## src/rtl/line_cmd_arbiter.sv

```systemverilog
// Round-robin arbiter that shares one line rasterizer between NUM_REQ command sources,
// with a WAIT-state watchdog and a zero-length shortcut that bypasses the rasterizer.

module line_cmd_arbiter_chk #(
  parameter int NUM_REQ = 4
) (
  input logic               clk,
  input logic               reset,
  input logic [NUM_REQ-1:0] req_ready,
  input logic               ras_draw,
  input logic               cmd_done,
  input logic               cmd_timeout
);

  a_ready_onehot: assert property (@(posedge clk) disable iff (reset) $onehot0(req_ready));
  a_draw_pulse:   assert property (@(posedge clk) disable iff (reset) ras_draw |=> !ras_draw);
  a_done_pulse:   assert property (@(posedge clk) disable iff (reset) cmd_done |=> !cmd_done);
  a_timeout_done: assert property (@(posedge clk) disable iff (reset) cmd_timeout |-> cmd_done);

endmodule

module line_cmd_arbiter #(
  parameter  int NUM_REQ = 4,
  parameter  int CW      = 10,
  parameter  int TIMEOUT = 2048,
  localparam int IW      = (NUM_REQ > 1) ? $clog2(NUM_REQ) : 1,
  localparam int TW      = $clog2(TIMEOUT + 1)
) (
  input  logic                  clk,
  input  logic                  reset,
  input  logic [NUM_REQ-1:0]    req_valid,
  output logic [NUM_REQ-1:0]    req_ready,
  input  logic [NUM_REQ*CW-1:0] req_x1,
  input  logic [NUM_REQ*CW-1:0] req_y1,
  input  logic [NUM_REQ*CW-1:0] req_x2,
  input  logic [NUM_REQ*CW-1:0] req_y2,
  output logic                  ras_draw,
  output logic [CW-1:0]         ras_x1,
  output logic [CW-1:0]         ras_y1,
  output logic [CW-1:0]         ras_x2,
  output logic [CW-1:0]         ras_y2,
  input  logic                  ras_done,
  output logic                  cmd_done,
  output logic [IW-1:0]         cmd_done_id,
  output logic                  cmd_timeout,
  output logic                  busy
);

  typedef enum logic [1:0] {
    ST_IDLE   = 2'd0,
    ST_LAUNCH = 2'd1,
    ST_WAIT   = 2'd2,
    ST_RETIRE = 2'd3
  } state_t;

  state_t            state_r;
  state_t            state_nx_s;
  logic [IW-1:0]     rr_ptr_r;
  logic [IW-1:0]     id_r;
  logic [TW-1:0]     timer_r;
  logic [CW-1:0]     x1_r, y1_r, x2_r, y2_r;
  logic              ras_draw_r;
  logic              cmd_done_r;
  logic              cmd_timeout_r;
  logic              busy_r;

  logic              grant_vld_s;
  logic [IW-1:0]     grant_id_s;
  logic [CW-1:0]     sel_x1_s, sel_y1_s, sel_x2_s, sel_y2_s;
  logic              zero_len_s;
  logic              handshake_s;
  logic              timeout_hit_s;

  function automatic logic [IW-1:0] rr_index(input logic [IW-1:0] base, input int offset);
    int sum;
    sum = (int'(base) + offset) % NUM_REQ;
    return IW'(sum);
  endfunction

  function automatic logic [CW-1:0] coord_sel(input logic [NUM_REQ*CW-1:0] vec,
                                               input logic [IW-1:0] id);
    return vec[int'(id)*CW +: CW];
  endfunction

  // Round-robin grant: walk offsets from far to near so the closest valid requester wins.
  always_comb begin
    grant_vld_s = 1'b0;
    grant_id_s  = '0;
    for (int k = NUM_REQ - 1; k >= 0; k--) begin
      grant_id_s  = req_valid[rr_index(rr_ptr_r, k)] ? rr_index(rr_ptr_r, k) : grant_id_s;
      grant_vld_s = grant_vld_s | req_valid[rr_index(rr_ptr_r, k)];
    end
  end

  // Coordinates of the currently granted requester and the zero-length test.
  always_comb begin
    sel_x1_s   = coord_sel(req_x1, grant_id_s);
    sel_y1_s   = coord_sel(req_y1, grant_id_s);
    sel_x2_s   = coord_sel(req_x2, grant_id_s);
    sel_y2_s   = coord_sel(req_y2, grant_id_s);
    zero_len_s = (sel_x1_s == sel_x2_s) && (sel_y1_s == sel_y2_s);
  end

  // Accept strobe is combinational so the handshake completes on the grant edge.
  always_comb begin
    handshake_s = (state_r == ST_IDLE) && grant_vld_s;
    req_ready   = handshake_s ? (NUM_REQ'(1'b1) << grant_id_s) : '0;
  end

  // Next-state logic; a ras_done in the expiry cycle takes priority over the watchdog.
  always_comb begin
    state_nx_s    = state_r;
    timeout_hit_s = 1'b0;
    case (state_r)
      ST_IDLE: begin
        if (handshake_s) begin
          state_nx_s = zero_len_s ? ST_RETIRE : ST_LAUNCH;
        end else begin
          state_nx_s = ST_IDLE;
        end
      end
      ST_LAUNCH: state_nx_s = ST_WAIT;
      ST_WAIT: begin
        if (ras_done) begin
          state_nx_s = ST_RETIRE;
        end else if (timer_r == TW'(TIMEOUT - 1)) begin
          state_nx_s    = ST_RETIRE;
          timeout_hit_s = 1'b1;
        end else begin
          state_nx_s = ST_WAIT;
        end
      end
      ST_RETIRE: state_nx_s = ST_IDLE;
      default:   state_nx_s = ST_IDLE;
    endcase
  end

  // State register.
  always_ff @(posedge clk or posedge reset) begin
    if (reset) begin
      state_r <= ST_IDLE;
    end else begin
      state_r <= state_nx_s;
    end
  end

  // Command latch and round-robin pointer, both updated only on an accepted handshake.
  always_ff @(posedge clk or posedge reset) begin
    if (reset) begin
      rr_ptr_r <= '0;
      id_r     <= '0;
      x1_r     <= '0;
      y1_r     <= '0;
      x2_r     <= '0;
      y2_r     <= '0;
    end else if (handshake_s) begin
      rr_ptr_r <= rr_index(grant_id_s, 1);
      id_r     <= grant_id_s;
      x1_r     <= sel_x1_s;
      y1_r     <= sel_y1_s;
      x2_r     <= sel_x2_s;
      y2_r     <= sel_y2_s;
    end else begin
      rr_ptr_r <= rr_ptr_r;
      id_r     <= id_r;
    end
  end

  // Watchdog timer: cleared while launching, counts every WAIT cycle.
  always_ff @(posedge clk or posedge reset) begin
    if (reset) begin
      timer_r <= '0;
    end else begin
      case (state_r)
        ST_LAUNCH: timer_r <= '0;
        ST_WAIT:   timer_r <= timer_r + TW'(1);
        default:   timer_r <= timer_r;
      endcase
    end
  end

  // Registered strobes, decoded from the state being entered.
  always_ff @(posedge clk or posedge reset) begin
    if (reset) begin
      ras_draw_r    <= 1'b0;
      cmd_done_r    <= 1'b0;
      cmd_timeout_r <= 1'b0;
      busy_r        <= 1'b0;
    end else begin
      ras_draw_r    <= (state_nx_s == ST_LAUNCH);
      cmd_done_r    <= (state_nx_s == ST_RETIRE);
      cmd_timeout_r <= timeout_hit_s;
      busy_r        <= (state_nx_s != ST_IDLE);
    end
  end

  assign ras_draw    = ras_draw_r;
  assign cmd_done    = cmd_done_r;
  assign cmd_timeout = cmd_timeout_r;
  assign cmd_done_id = id_r;
  assign busy        = busy_r;
  assign ras_x1      = x1_r;
  assign ras_y1      = y1_r;
  assign ras_x2      = x2_r;
  assign ras_y2      = y2_r;

  line_cmd_arbiter_chk #(.NUM_REQ(NUM_REQ)) u_chk (
    .clk         (clk),
    .reset       (reset),
    .req_ready   (req_ready),
    .ras_draw    (ras_draw),
    .cmd_done    (cmd_done),
    .cmd_timeout (cmd_timeout)
  );

endmodule

```

## config.mk

```make
export PLATFORM = asap7
export DESIGN_NAME = line_cmd_arbiter
export DESIGN_NICKNAME = d
export VERILOG_FILES = /design/src/rtl/line_cmd_arbiter.sv
export SDC_FILE = /design/constraint.sdc
export NUM_CORES = 1
export LEC_CHECK = 0
export BUFFER_PORTS_ARGS = -buffer_cell BUFx2_ASAP7_75t_R
export CAP_MARGIN = 20
export CORE_ASPECT_RATIO = 0.8
export CORE_MARGIN = 1
export CORE_UTILIZATION = 30
export CORNER = TC
export CTS_BUF_LIST = BUFx16f_ASAP7_75t_R
export DETAILED_ROUTE_END_ITERATION = 8
export PLACE_DENSITY_LB_ADDON = 0.2
export SKIP_LAST_GASP = 1
export SLEW_MARGIN = 20
export SYNTH_ARGS = -nofsm -noshare
export SYNTH_HDL_FRONTEND = slang
export SYNTH_SLANG_ARGS = --single-unit
export TNS_END_PERCENT = 30
```

## constraint.sdc

```tcl
# times in ps, capacitances in fF
create_clock -name clk -period 820 [get_ports clk]
set_input_delay 41 -clock clk [delete_from_list [all_inputs] [get_ports clk]]
set_output_delay 41 -clock clk [all_outputs]
set_load 2 [all_outputs]
```

After elaboration in Yosys (flattened, before gate mapping):

Index checks and enable logic that the tools add are counted.

* register bits: 62
* latch bits: 0
* RAM bits: 0
* bits in read-only memories: 0
* word-level logic and storage cells: 65
* memories kept: 0

* add/sub/neg operators: 5
* $mul: 1
* div/mod/pow operators: 0
* magnitude comparators: 4
* equal/unequal tests: 8
* shifts and indexed selects: 5
* muxes and demuxes: 22
* bitwise gates (word level): 3
* reduce and logical (&&, ||, !) cells: 5

Operators with widths (count)
* indexed part select 40 x 32 -> 10 bit: 3
* indexed part select 40 x 7 -> 10 bit: 1
* case mux 12 bit (2 select lines): 1
* == test 10 bit: 2
* adder 12 x 1 -> 12 bit (second input constant): 1
* == test 12 x 11 -> 1 bit (second input constant): 1
* < comparator 2 x 3 -> 1 bit (second input constant): 4
* two-way mux 2 bit: 6
* two-way mux 1 bit: 9
* binary-select mux 1 bit (select 2 bit): 4
* case mux 2 bit (4 select lines): 1
* == test 2 bit (second input constant): 3
* multiplier 2 x 3 -> 5 bit (second input constant): 1
* adder 2 x 1 -> 2 bit (second input constant): 2
* adder 2 bit (second input constant): 2
* == test 2 x 1 -> 1 bit (second input constant): 2
* two-way mux 4 bit: 1
* nonzero test 2 bit: 2
* left shift 1 x 2 -> 4 bit (first input constant): 1
* OR 1 bit: 3
* logical AND 1 bit: 2
* logical NOT 2 bit: 1

Logic depth before layout (Yosys ltp):

Gate-level depths: netlist of the first run.

* depth after elaboration: 15
* depth in mapped cells: 12
* mapped depth without buffers: 9

Worst setup path after synthesis of the first run:

OpenSTA, ideal clock, no wires.

* path type: register to register
* start: reg rr_ptr_r[1]
* end: reg cmd_done_r (netlist: cmd_done)
* library setup time: 28.6 ps
* data arrival time: 417.4 ps
* data required time: 791.4 ps
* setup slack: 374.0 ps
* cell stages (with the launch flop): 13
* path buffers: 3
* cell sequence: DFFASRHQNx1 > INVx1 > OA211x2 > BUFx6f > OAI21x1 > BUFx6f > BUFx6f > AOI211x1 > OA211x2 > OR4x1 > OR5x1 > OR4x1 > AOI22x1

* longest elaborated chain between the ends: 15
* elaborated cells between the ends (all ways): 31
* classes of those cells: add/sub: 3; mul: 1; eq/ne: 3; shift: 4; mux: 15; bitwise: 3; reduce/logical: 2

Ends and longest elaborated chain
* start, declared: RTL line 58 `logic [IW-1:0] rr_ptr_r;`
* start signal, assigned: RTL line 157 `rr_ptr_r <= rr_index(grant_id_s, 1);`
* start signal, assigned: RTL line 164 `rr_ptr_r <= rr_ptr_r;`
* adder 2 bit: RTL line 76 `sum = (int'(base) + offset) % NUM_REQ;`
* binary-select mux 1 bit (select 2 bit): RTL line 90, 91
* two-way mux 1 bit (implied by the code): RTL line 90, 91
* two-way mux 2 bit (4 in a row): RTL line 90 `grant_id_s = req_valid[rr_index(rr_ptr_r, k)] ? rr_index(rr_ptr_r, k) : grant_id_s;`
* multiplier 2 x 3 -> 5 bit: RTL line 82 `return vec[int'(id)*CW +: CW];`
* indexed part select 40 x 32 -> 10 bit / indexed part select 40 x 7 -> 10 bit (equally long branches): RTL line 82
* == test 10 bit: RTL line 101 `zero_len_s = (sel_x1_s == sel_x2_s) && (sel_y1_s == sel_y2_s);`
* logical AND 1 bit: RTL line 101
* two-way mux 2 bit: RTL line 117 `state_nx_s = zero_len_s ? ST_RETIRE : ST_LAUNCH;`
* two-way mux 2 bit (*): RTL line 116 `if (handshake_s) begin`
* case mux 2 bit (4 select lines) (*): RTL line 114 `case (state_r)`
* == test 2 bit (*): RTL line 191 `cmd_done_r <= (state_nx_s == ST_RETIRE);`
* end signal, assigned: RTL line 191
* end, declared: RTL line 63 `logic cmd_done_r;`

Mark *: on every way between the ends. The rest lies on a longest branch, timed or not. The select of a mux whose other input is x is not followed.
A chain may end at the register's enable or synchronous reset.

Worst setup path in the final report of the first run:

Same ends and word-level chain as after synthesis.

==> results of run 1 <==
==> Yosys cell counts <==
master | number | area share [%]
AND2x2_ASAP7_75t_R | 62 | 7.2
AND3x1_ASAP7_75t_R | 31 | 3.6
AND4x1_ASAP7_75t_R | 1 | 0.14
AO211x2_ASAP7_75t_R | 34 | 11
AO21x1_ASAP7_75t_R | 90 | 11
AO222x2_ASAP7_75t_R | 2 | 0.47
AO32x1_ASAP7_75t_R | 3 | 0.47
AOI211x1_ASAP7_75t_R | 12 | 2.8
AOI21x1_ASAP7_75t_R | 1 | 0.16
AOI221x1_ASAP7_75t_R | 1 | 0.27
AOI22x1_ASAP7_75t_R | 1 | 0.19
BUFx2_ASAP7_75t_R | 42 | 4.1
BUFx3_ASAP7_75t_R | 2 | 0.23
BUFx4f_ASAP7_75t_R | 1 | 0.16
BUFx6f_ASAP7_75t_R | 3 | 0.58
DFFASRHQNx1_ASAP7_75t_R | 62 | 31
INVx1_ASAP7_75t_R | 71 | 4.1
NAND2x1_ASAP7_75t_R | 16 | 1.9
NAND3x1_ASAP7_75t_R | 1 | 0.21
NOR2x1_ASAP7_75t_R | 14 | 1.6
OA211x2_ASAP7_75t_R | 52 | 8.1
OA21x2_ASAP7_75t_R | 4 | 0.55
OA22x2_ASAP7_75t_R | 9 | 1.8
OA31x2_ASAP7_75t_R | 1 | 0.29
OAI21x1_ASAP7_75t_R | 7 | 1.1
OAI22x1_ASAP7_75t_R | 11 | 2.1
OR2x2_ASAP7_75t_R | 3 | 0.35
OR3x1_ASAP7_75t_R | 9 | 1.1
OR4x1_ASAP7_75t_R | 6 | 0.82
OR5x1_ASAP7_75t_R | 4 | 0.62
TIEHIx1_ASAP7_75t_R | 1 | 0.058
XNOR2x2_ASAP7_75t_R | 10 | 2.1
XOR2x2_ASAP7_75t_R | 1 | 0.21
==> sequential cells by signal, indices dropped and copies added (netlist names), 2 cells and up <==
name         count
cmd_done_id      2
ras_x1          10
ras_x2          10
ras_y1          10
ras_y2          10
rr_ptr_r         2
state_r          2
timer_r         12
==> worst max-delay path: stages (launching register included) <==
cell and delay, ps:
DFFASRHQNx1_ASAP7_75t_R 69, INVx1_ASAP7_75t_R 18, OA211x2_ASAP7_75t_R 82, OAI21x1_ASAP7_75t_R 122
BUFx6f_ASAP7_75t_R 63, AND2x2_ASAP7_75t_R 37, OAI22x1_ASAP7_75t_R 21, AO32x1_ASAP7_75t_R 36
OR5x1_ASAP7_75t_R 45, OR4x1_ASAP7_75t_R 49, AOI22x1_ASAP7_75t_R 18
==> placed cells by master, fill, tap and decap left out, drive strengths merged, types with 2 or more instances in the layout <==
| cell type | instances |
|---|---|
| TIEHI | 62 |
| AND3 | 31 |
| OR2 | 3 |
| OR5 | 4 |
| OA211 | 52 |
| AO32 | 3 |
| OA22 | 9 |
| OAI22 | 11 |
| OAI21 | 7 |
| AO222 | 2 |
| OA21 | 4 |
| NOR2 | 14 |
| AOI211 | 12 |
| NAND2 | 16 |
| AND2 | 62 |
| XNOR2 | 10 |
| OR3 | 9 |
| BUF | 233 |
| OR4 | 6 |
| AO21 | 90 |
| INV | 77 |
| DFFASRHQN | 62 |
| AO211 | 34 |
==> through the flow <==
| stage | hold WS, ps | total power, mW | cell area, sq um |
|---|---|---|---|
| finish | 17.4 | 0.778 | 97.1 |
| global route | 16.9 | 0.812 | 97.1 |
| CTS | 15.0 | 0.784 | 97.1 |
| detailed placement | 56.8 | 0.651 | 93.3 |
| global placement | 57.1 | 0.652 | 93.3 |
| floorplan | 47.0 | 0.564 | 77.5 |
==> power breakdown <==
group          internal, mW  switching [mW]  total [mW]
sequential            0.138          0.0198       0.158
clock                0.0802          0.0499       0.130
combinational         0.234           0.256       0.490
==> final timing paths <==
kind                       depth (start not counted)  slack (ps)                    end               startpoint
setup / recovery                                  10         185     cmd_done$_DFF_PP0_  rr_ptr_r[1]$_DFFE_PP0P_
hold / removal                                     3          17  cmd_timeout$_DFF_PP0_                 ras_done
setup reg to reg                                  10         185     cmd_done$_DFF_PP0_  rr_ptr_r[1]$_DFFE_PP0P_
hold reg to reg                                    1          57  ras_y2[0]$_DFFE_PP0P_    ras_y2[0]$_DFFE_PP0P_
max in group asynchronous                          3         720  ras_x1[2]$_DFFE_PP0P_                    reset
min in group asynchronous                          3          37  ras_x1[9]$_DFFE_PP0P_                    reset
==> layout make-up <==
type / instances / share of cell area [%]
timing repair buffer: 224 / 17.0
sequential: 62 / 24.2
clock inverter: 7 / 0.931
tap: 104 / 3.12
multi-input combinational: 386 / 45.7
inverter: 71 / 3.21
tie: 62 / 2.79
clock buffer: 9 / 2.97
==> cells by family after synthesis <==
kind of cell              share of synthesized area, %
other                                           0.0584
DFF                                               31.4
AOI/OAI and AO/OA                                 39.4
buffers and inverters                             9.21
and+or+nand+nor                                   17.6
xor gates and xnor gates                          2.36
==> routing by layer <==
metal | vias to the layer above | part of all wire, %
M1 | 2450 | -
M2 | 3515 | 40
M3 | 487 | 41
M6 | 0 | 0
M5 | 0 | 3.9
M7 | - | 0
M4 | 105 | 15
==> impl_metrics.xml, run 1 <==
<?xml version="1.0" encoding="UTF-8"?>
<metrics>
  <group name="timing">
    <metric name="max-slew-margin-rel" unit="%">26.6</metric>
    <metric name="timing_max_transition_violations_final" unit="">0</metric>
    <metric name="period_needed" unit="ps">635</metric>
    <metric name="worstMarginPinSlew" unit="ps">235</metric>
    <metric name="post-route-period-util" unit="%">77.5</metric>
    <metric name="totalNegativeSetupSlack" unit="ps">0</metric>
    <metric name="fin_skew" unit="ps">3.46</metric>
    <metric name="final_critical_path_setup_slack" unit="ps">185</metric>
    <metric name="hold_viol" unit="">0</metric>
    <metric name="achievable-frequency" unit="MHz">1570</metric>
    <metric name="report.final.setup_viol" unit="">0</metric>
    <metric name="rsz0062_at_grt" unit="">no</metric>
  </group>
  <group name="detailed_routing">
    <metric name="drt_first_iter_violations" unit="">161</metric>
    <metric name="routed_wire_length_per_instance" unit="microns">2.49</metric>
    <metric name="detail_route.drc_violations" unit="">0</metric>
    <metric name="viasPerCell" unit="">7.09</metric>
    <metric name="firstDrtPassIters" unit="">4</metric>
    <metric name="antenna_violating_nets_left" unit="">0</metric>
    <metric name="length_of_routed_wiring_on_m2" unit="microns">926</metric>
    <metric name="wl" unit="mm">2.31</metric>
    <metric name="routed-wl-m3" unit="microns">951</metric>
    <metric name="detailroute.via_count" unit="">6557</metric>
    <metric name="m4_length" unit="microns">335</metric>
  </group>
  <group name="cells_and_area">
    <metric name="fillerInstances" unit="">1317</metric>
    <metric name="layoutNonFillerInstCount" unit="">925</metric>
    <metric name="seq_area" unit="sq um">23.5</metric>
    <metric name="drive_above_1_share" unit="%">51.0</metric>
    <metric name="multiInputGateArea" unit="sq um">44.4</metric>
    <metric name="antennaDiodeCount" unit="">0</metric>
    <metric name="synth_to_final_area_change" unit="%">29.7</metric>
    <metric name="finish.net_count" unit="">983</metric>
    <metric name="final_core_util" unit="%">39.3</metric>
  </group>
  <group name="setup_path">
    <metric name="crit_path_end_kind" unit="">flip-flop</metric>
    <metric name="max_fanout_on_critical_path" unit="">56</metric>
    <metric name="worst_setup_sp_type" unit="">flip-flop</metric>
    <metric name="worst-setup-path-type" unit="">reg2reg</metric>
    <metric name="worst-endpoint-required" unit="ps">840</metric>
    <metric name="critPathArrivalTime" unit="ps">655</metric>
  </group>
  <group name="cts">
    <metric name="cts_buffers" unit="">9</metric>
    <metric name="hold_buffers" unit="">0</metric>
    <metric name="postCtsResizedCells" unit="">0</metric>
    <metric name="cts.reportedPaths.clkPinSlew" unit="ps">11</metric>
    <metric name="clkSinkCount" unit="">62</metric>
    <metric name="htree_levels" unit="">3</metric>
    <metric name="clkLatencyLatePin" unit="ps">48</metric>
    <metric name="cts_buffer_depth" unit="">2</metric>
    <metric name="cts_root_buffer" unit="">BUFx16f_ASAP7_75t_R</metric>
    <metric name="cts_setup_buffers" unit="">0</metric>
    <metric name="tritoncts" unit="">done</metric>
  </group>
  <group name="power">
    <metric name="peakVddDrop" unit="mV">2.01</metric>
    <metric name="power.density_cell_area" unit="nW/um^2">8010</metric>
    <metric name="p_leak" unit="nW">68.0</metric>
  </group>
  <group name="synth">
    <metric name="syn_area_per_cell" unit="sq um">0.132</metric>
    <metric name="synth.ff_latch_count" unit="">62</metric>
    <metric name="ys_warn_count" unit="">1</metric>
    <metric name="synth.lib_cells_used.distinct" unit="">33</metric>
    <metric name="synthesis.instances" unit="">568</metric>
    <metric name="synth_sequential_area_ratio" unit="%">31.4</metric>
    <metric name="syn-cell-area" unit="sq um">74.9</metric>
  </group>
  <group name="floorplan">
    <metric name="placementRows" unit="">52</metric>
    <metric name="die_height" unit="microns">16.1</metric>
    <metric name="io_pins" unit="">217</metric>
    <metric name="effective_utilization_at_floorplan" unit="%">30.3</metric>
    <metric name="placeableCoreArea" unit="sq um">247</metric>
    <metric name="die-area" unit="sq um">317</metric>
    <metric name="fp.dieW" unit="microns">19.7</metric>
  </group>
  <group name="placement">
    <metric name="post-place-cells" unit="">909</metric>
    <metric name="port_buffer_count" unit="">216</metric>
    <metric name="place_hpwl" unit="mm">1.74</metric>
    <metric name="dpl_worst_slack" unit="ps">208</metric>
    <metric name="globalplace.congestion" unit="">0.566</metric>
  </group>
  <group name="run">
    <metric name="maxCapViolCount" unit="">0</metric>
  </group>
  <group name="global_route">
    <metric name="grt_overflow_total" unit="">0</metric>
    <metric name="m3_usage" unit="%">15.1</metric>
    <metric name="global_route.usage.total" unit="%">8.62</metric>
    <metric name="grt.m4_usage" unit="%">4.92</metric>
    <metric name="use_m2" unit="%">20.2</metric>
    <metric name="top_usage_layer" unit="">M2</metric>
    <metric name="grt_first_pass_wirelength" unit="mm">3.38</metric>
    <metric name="grt_pass1_vias" unit="">5977</metric>
    <metric name="pin_count_of_the_biggest_net_entering_global_routing" unit="">63</metric>
  </group>
  <group name="run_status">
    <metric name="status" unit="">finished clean</metric>
  </group>
  <group name="min_path">
    <metric name="hold_class" unit="">in2reg</metric>
  </group>
</metrics>
Note: power is estimated with default switching activity, not from simulation.
==> inputs of run 2 (changes only) <==
==> constraint.sdc (replaced) <==
# times in ps, capacitances in fF
create_clock -name clk -period 581 [get_ports clk]
set_input_delay 29.05 -clock clk [delete_from_list [all_inputs] [get_ports clk]]
set_output_delay 29.05 -clock clk [all_outputs]
set_load 2 [all_outputs]
==> run 2 against run 1 <==
  * Critical path depth stayed put
  * Clock-buffer cell count stayed put
  * Routed wire length is 2.1% lower
  * Final cell count is 0.43% higher
  * Via count is 1.4% lower
  * Sequential share of layout area is 0.10 points lower
  * Non-clock buffer count is 4 higher
  * Clock skew is 0.16 ps lower
  * Flip-flop and latch count stayed put
  * Combinational power is 41% higher
  * Largest power group unchanged
==> impl_metrics.xml, run 2 (same netlist as run 1, synthesis figures left out) <==
<?xml version="1.0" encoding="UTF-8"?>
<metrics>
  <group name="cts">
    <metric name="cts_buffers" unit="">9</metric>
    <metric name="cts_setup_buffers" unit="">0</metric>
    <metric name="cts.reportedPaths.clkPinSlew" unit="ps">11</metric>
    <metric name="cts_buffer_depth" unit="">2</metric>
    <metric name="hold_buffers" unit="">0</metric>
    <metric name="cts_root_buffer" unit="">BUFx16f_ASAP7_75t_R</metric>
    <metric name="clkLatencyLatePin" unit="ps">48</metric>
    <metric name="postCtsResizedCells" unit="">0</metric>
    <metric name="clkSinkCount" unit="">62</metric>
    <metric name="tritoncts" unit="">done</metric>
    <metric name="htree_levels" unit="">3</metric>
  </group>
  <group name="detailed_routing">
    <metric name="drt_first_iter_violations" unit="">134</metric>
    <metric name="antenna_violating_nets_left" unit="">0</metric>
    <metric name="viasPerCell" unit="">6.96</metric>
    <metric name="detailroute.via_count" unit="">6463</metric>
    <metric name="detail_route.drc_violations" unit="">0</metric>
    <metric name="wl" unit="mm">2.26</metric>
    <metric name="firstDrtPassIters" unit="">4</metric>
    <metric name="routed_wire_length_per_instance" unit="microns">2.43</metric>
  </group>
  <group name="timing">
    <metric name="hold_viol" unit="">0</metric>
    <metric name="fin_hold_ws" unit="ps">5.72</metric>
    <metric name="period_needed" unit="ps">512</metric>
    <metric name="post-route-period-util" unit="%">88.2</metric>
    <metric name="totalNegativeSetupSlack" unit="ps">0</metric>
    <metric name="report.final.setup_viol" unit="">0</metric>
    <metric name="rsz0062_at_grt" unit="">no</metric>
    <metric name="worstMarginPinSlew" unit="ps">218</metric>
    <metric name="fin_skew" unit="ps">3.31</metric>
    <metric name="timing_max_transition_violations_final" unit="">0</metric>
    <metric name="max-slew-margin-rel" unit="%">32.0</metric>
    <metric name="achievable-frequency" unit="MHz">1950</metric>
  </group>
  <group name="setup_path">
    <metric name="cp_num_cells" unit="">10</metric>
    <metric name="worst_r2r_path_depth" unit="">10</metric>
    <metric name="crit_path_end_kind" unit="">flip-flop</metric>
    <metric name="worst-endpoint-required" unit="ps">606</metric>
    <metric name="crit_path_top_delay_cell" unit="">DFFASRHQNx1_ASAP7_75t_R</metric>
    <metric name="worst_setup_sp_type" unit="">flip-flop</metric>
    <metric name="reg2reg_setup_slack" unit="ps">69</metric>
    <metric name="worstSetupStartpoint" unit="">rr_ptr_r[1]$_DFFE_PP0P_</metric>
    <metric name="r2r-end" unit="">cmd_done$_DFF_PP0_</metric>
    <metric name="cpLargestDelayFamily" unit="">compound AO/OA/AOI/OAI gates</metric>
    <metric name="critical_path.max_stage_delay" unit="ps">70</metric>
    <metric name="cp_num_buf_inv" unit="">2</metric>
    <metric name="r2r_start" unit="">rr_ptr_r[1]$_DFFE_PP0P_</metric>
    <metric name="max_fanout_on_critical_path" unit="">52</metric>
    <metric name="critPathCapture" unit="">cmd_done$_DFF_PP0_</metric>
    <metric name="crit_chain" unit="">INVx1 -&gt; OA211x2 -&gt; OAI21x1 -&gt; BUFx6f -&gt; AOI211x1 -&gt; OA211x2 -&gt; OR4x1 -&gt; OR5x1 -&gt; OR4x1 -&gt; AOI22x1</metric>
    <metric name="worst-setup-path-type" unit="">reg2reg</metric>
    <metric name="critPathArrivalTime" unit="ps">538</metric>
  </group>
  <group name="power">
    <metric name="power.density_cell_area" unit="nW/um^2">11200</metric>
    <metric name="power" unit="mW">1.10</metric>
    <metric name="p_leak" unit="nW">68.6</metric>
    <metric name="peakVddDrop" unit="mV">2.99</metric>
  </group>
  <group name="floorplan">
    <metric name="die-area" unit="sq um">317</metric>
    <metric name="die_height" unit="microns">16.1</metric>
    <metric name="placementRows" unit="">52</metric>
    <metric name="io_pins" unit="">217</metric>
    <metric name="effective_utilization_at_floorplan" unit="%">30.3</metric>
    <metric name="fp.dieW" unit="microns">19.7</metric>
    <metric name="placeableCoreArea" unit="sq um">247</metric>
  </group>
  <group name="cells_and_area">
    <metric name="synth_to_final_area_change" unit="%">30.2</metric>
    <metric name="leading_cell_type_in_the_layout_fill_and_taps_excluded" unit="">BUFx2_ASAP7_75t_R</metric>
    <metric name="fin_area" unit="sq um">97.5</metric>
    <metric name="drive_above_1_share" unit="%">51.3</metric>
    <metric name="seq_area" unit="sq um">23.5</metric>
    <metric name="multiInputGateArea" unit="sq um">44.4</metric>
    <metric name="finish.net_count" unit="">987</metric>
    <metric name="fillerInstances" unit="">1309</metric>
    <metric name="number_of_flip_flops_under_the_largest_register_name" unit="">12</metric>
    <metric name="antennaDiodeCount" unit="">0</metric>
    <metric name="commonest_cells_after_routing_fill_and_taps_aside" unit="">BUFx2_ASAP7_75t_R, AO21x1_ASAP7_75t_R, INVx1_ASAP7_75t_R</metric>
    <metric name="largest-register" unit="">timer_r</metric>
  </group>
  <group name="placement">
    <metric name="port_buffer_count" unit="">216</metric>
    <metric name="place_hpwl" unit="mm">1.76</metric>
    <metric name="placedInstanceArea" unit="sq um">93.7</metric>
    <metric name="globalplace.congestion" unit="">0.561</metric>
  </group>
  <group name="global_route">
    <metric name="global_route.usage.total" unit="%">8.49</metric>
    <metric name="pin_count_of_the_biggest_net_entering_global_routing" unit="">63</metric>
    <metric name="grt_overflow_total" unit="">0</metric>
    <metric name="grt_first_pass_wirelength" unit="mm">3.33</metric>
    <metric name="grt_pass1_vias" unit="">5972</metric>
  </group>
  <group name="run">
    <metric name="maxCapViolCount" unit="">0</metric>
  </group>
  <group name="min_path">
    <metric name="hold_class" unit="">in2reg</metric>
  </group>
  <group name="run_status">
    <metric name="status" unit="">finished clean</metric>
  </group>
</metrics>
-- run 2: cell types whose count changed in the layout (fill, tap and decap cells not counted) --
cell / before / now
BUFx3_ASAP7_75t_R: 7 / 10
BUFx6f_ASAP7_75t_R: 1 / 2
-- run 2: routing by layer --
layer	global-route usage, %	vias to the layer above	wire length, microns
M4	4.30	96	301
M2	20.5	3466	940
M1	-	2458	-
M5	2.95	0	106
M7	0	-	0
M3	14.3	443	908
M6	0	0	0
-- run 2: how the worst min path moves through the flow --
stage,from,to,cells past startpoint
6_report,ras_done,cmd_timeout$_DFF_PP0_,3
5_1_grt,ras_done,cmd_timeout$_DFF_PP0_,3
4_1_cts,ras_done,cmd_timeout$_DFF_PP0_,3
3_5_place_dp,ras_done,cmd_timeout$_DFF_PP0_,3
3_3_place_gp,ras_done,cmd_timeout$_DFF_PP0_,3
2_1_floorplan,ras_done,cmd_timeout$_DFF_PP0_,2
-- run 2: worst min-delay path: cells and delay by family --
kind	cells	cell delay, ps
buffers and inverters	2	22
AND/OR/NAND/NOR	1	14
-- run 2: layout make-up --
cell class	instances	share of cell area, %
Clock buffer	9	2.96
Clock inverter	7	0.927
Inverter	71	3.20
Multi-Input combinational cell	386	45.6
Sequential cell	62	24.1
Tap cell	104	3.11
Tie cell	62	2.78
Timing Repair Buffer	228	17.3
-- run 2: where the power goes --
group / leakage [nW] / internal, mW / switching, mW
Clock: 5.46 / 0.113 / 0.0701
Combinational: 52.8 / 0.331 / 0.359
Sequential: 10.3 / 0.195 / 0.0268
Total: 68.6 / 0.639 / 0.456
-- run 2: through the flow --
stage          setup slack, ps  utilization (%)  cells
2_1_floorplan              135                -    629
3_3_place_gp              78.4             37.9    913
3_5_place_dp              74.1             37.9    913
4_1_cts                   75.9             39.4    929
5_1_grt                   54.8             39.4    929
6_report                  68.5             39.4    929
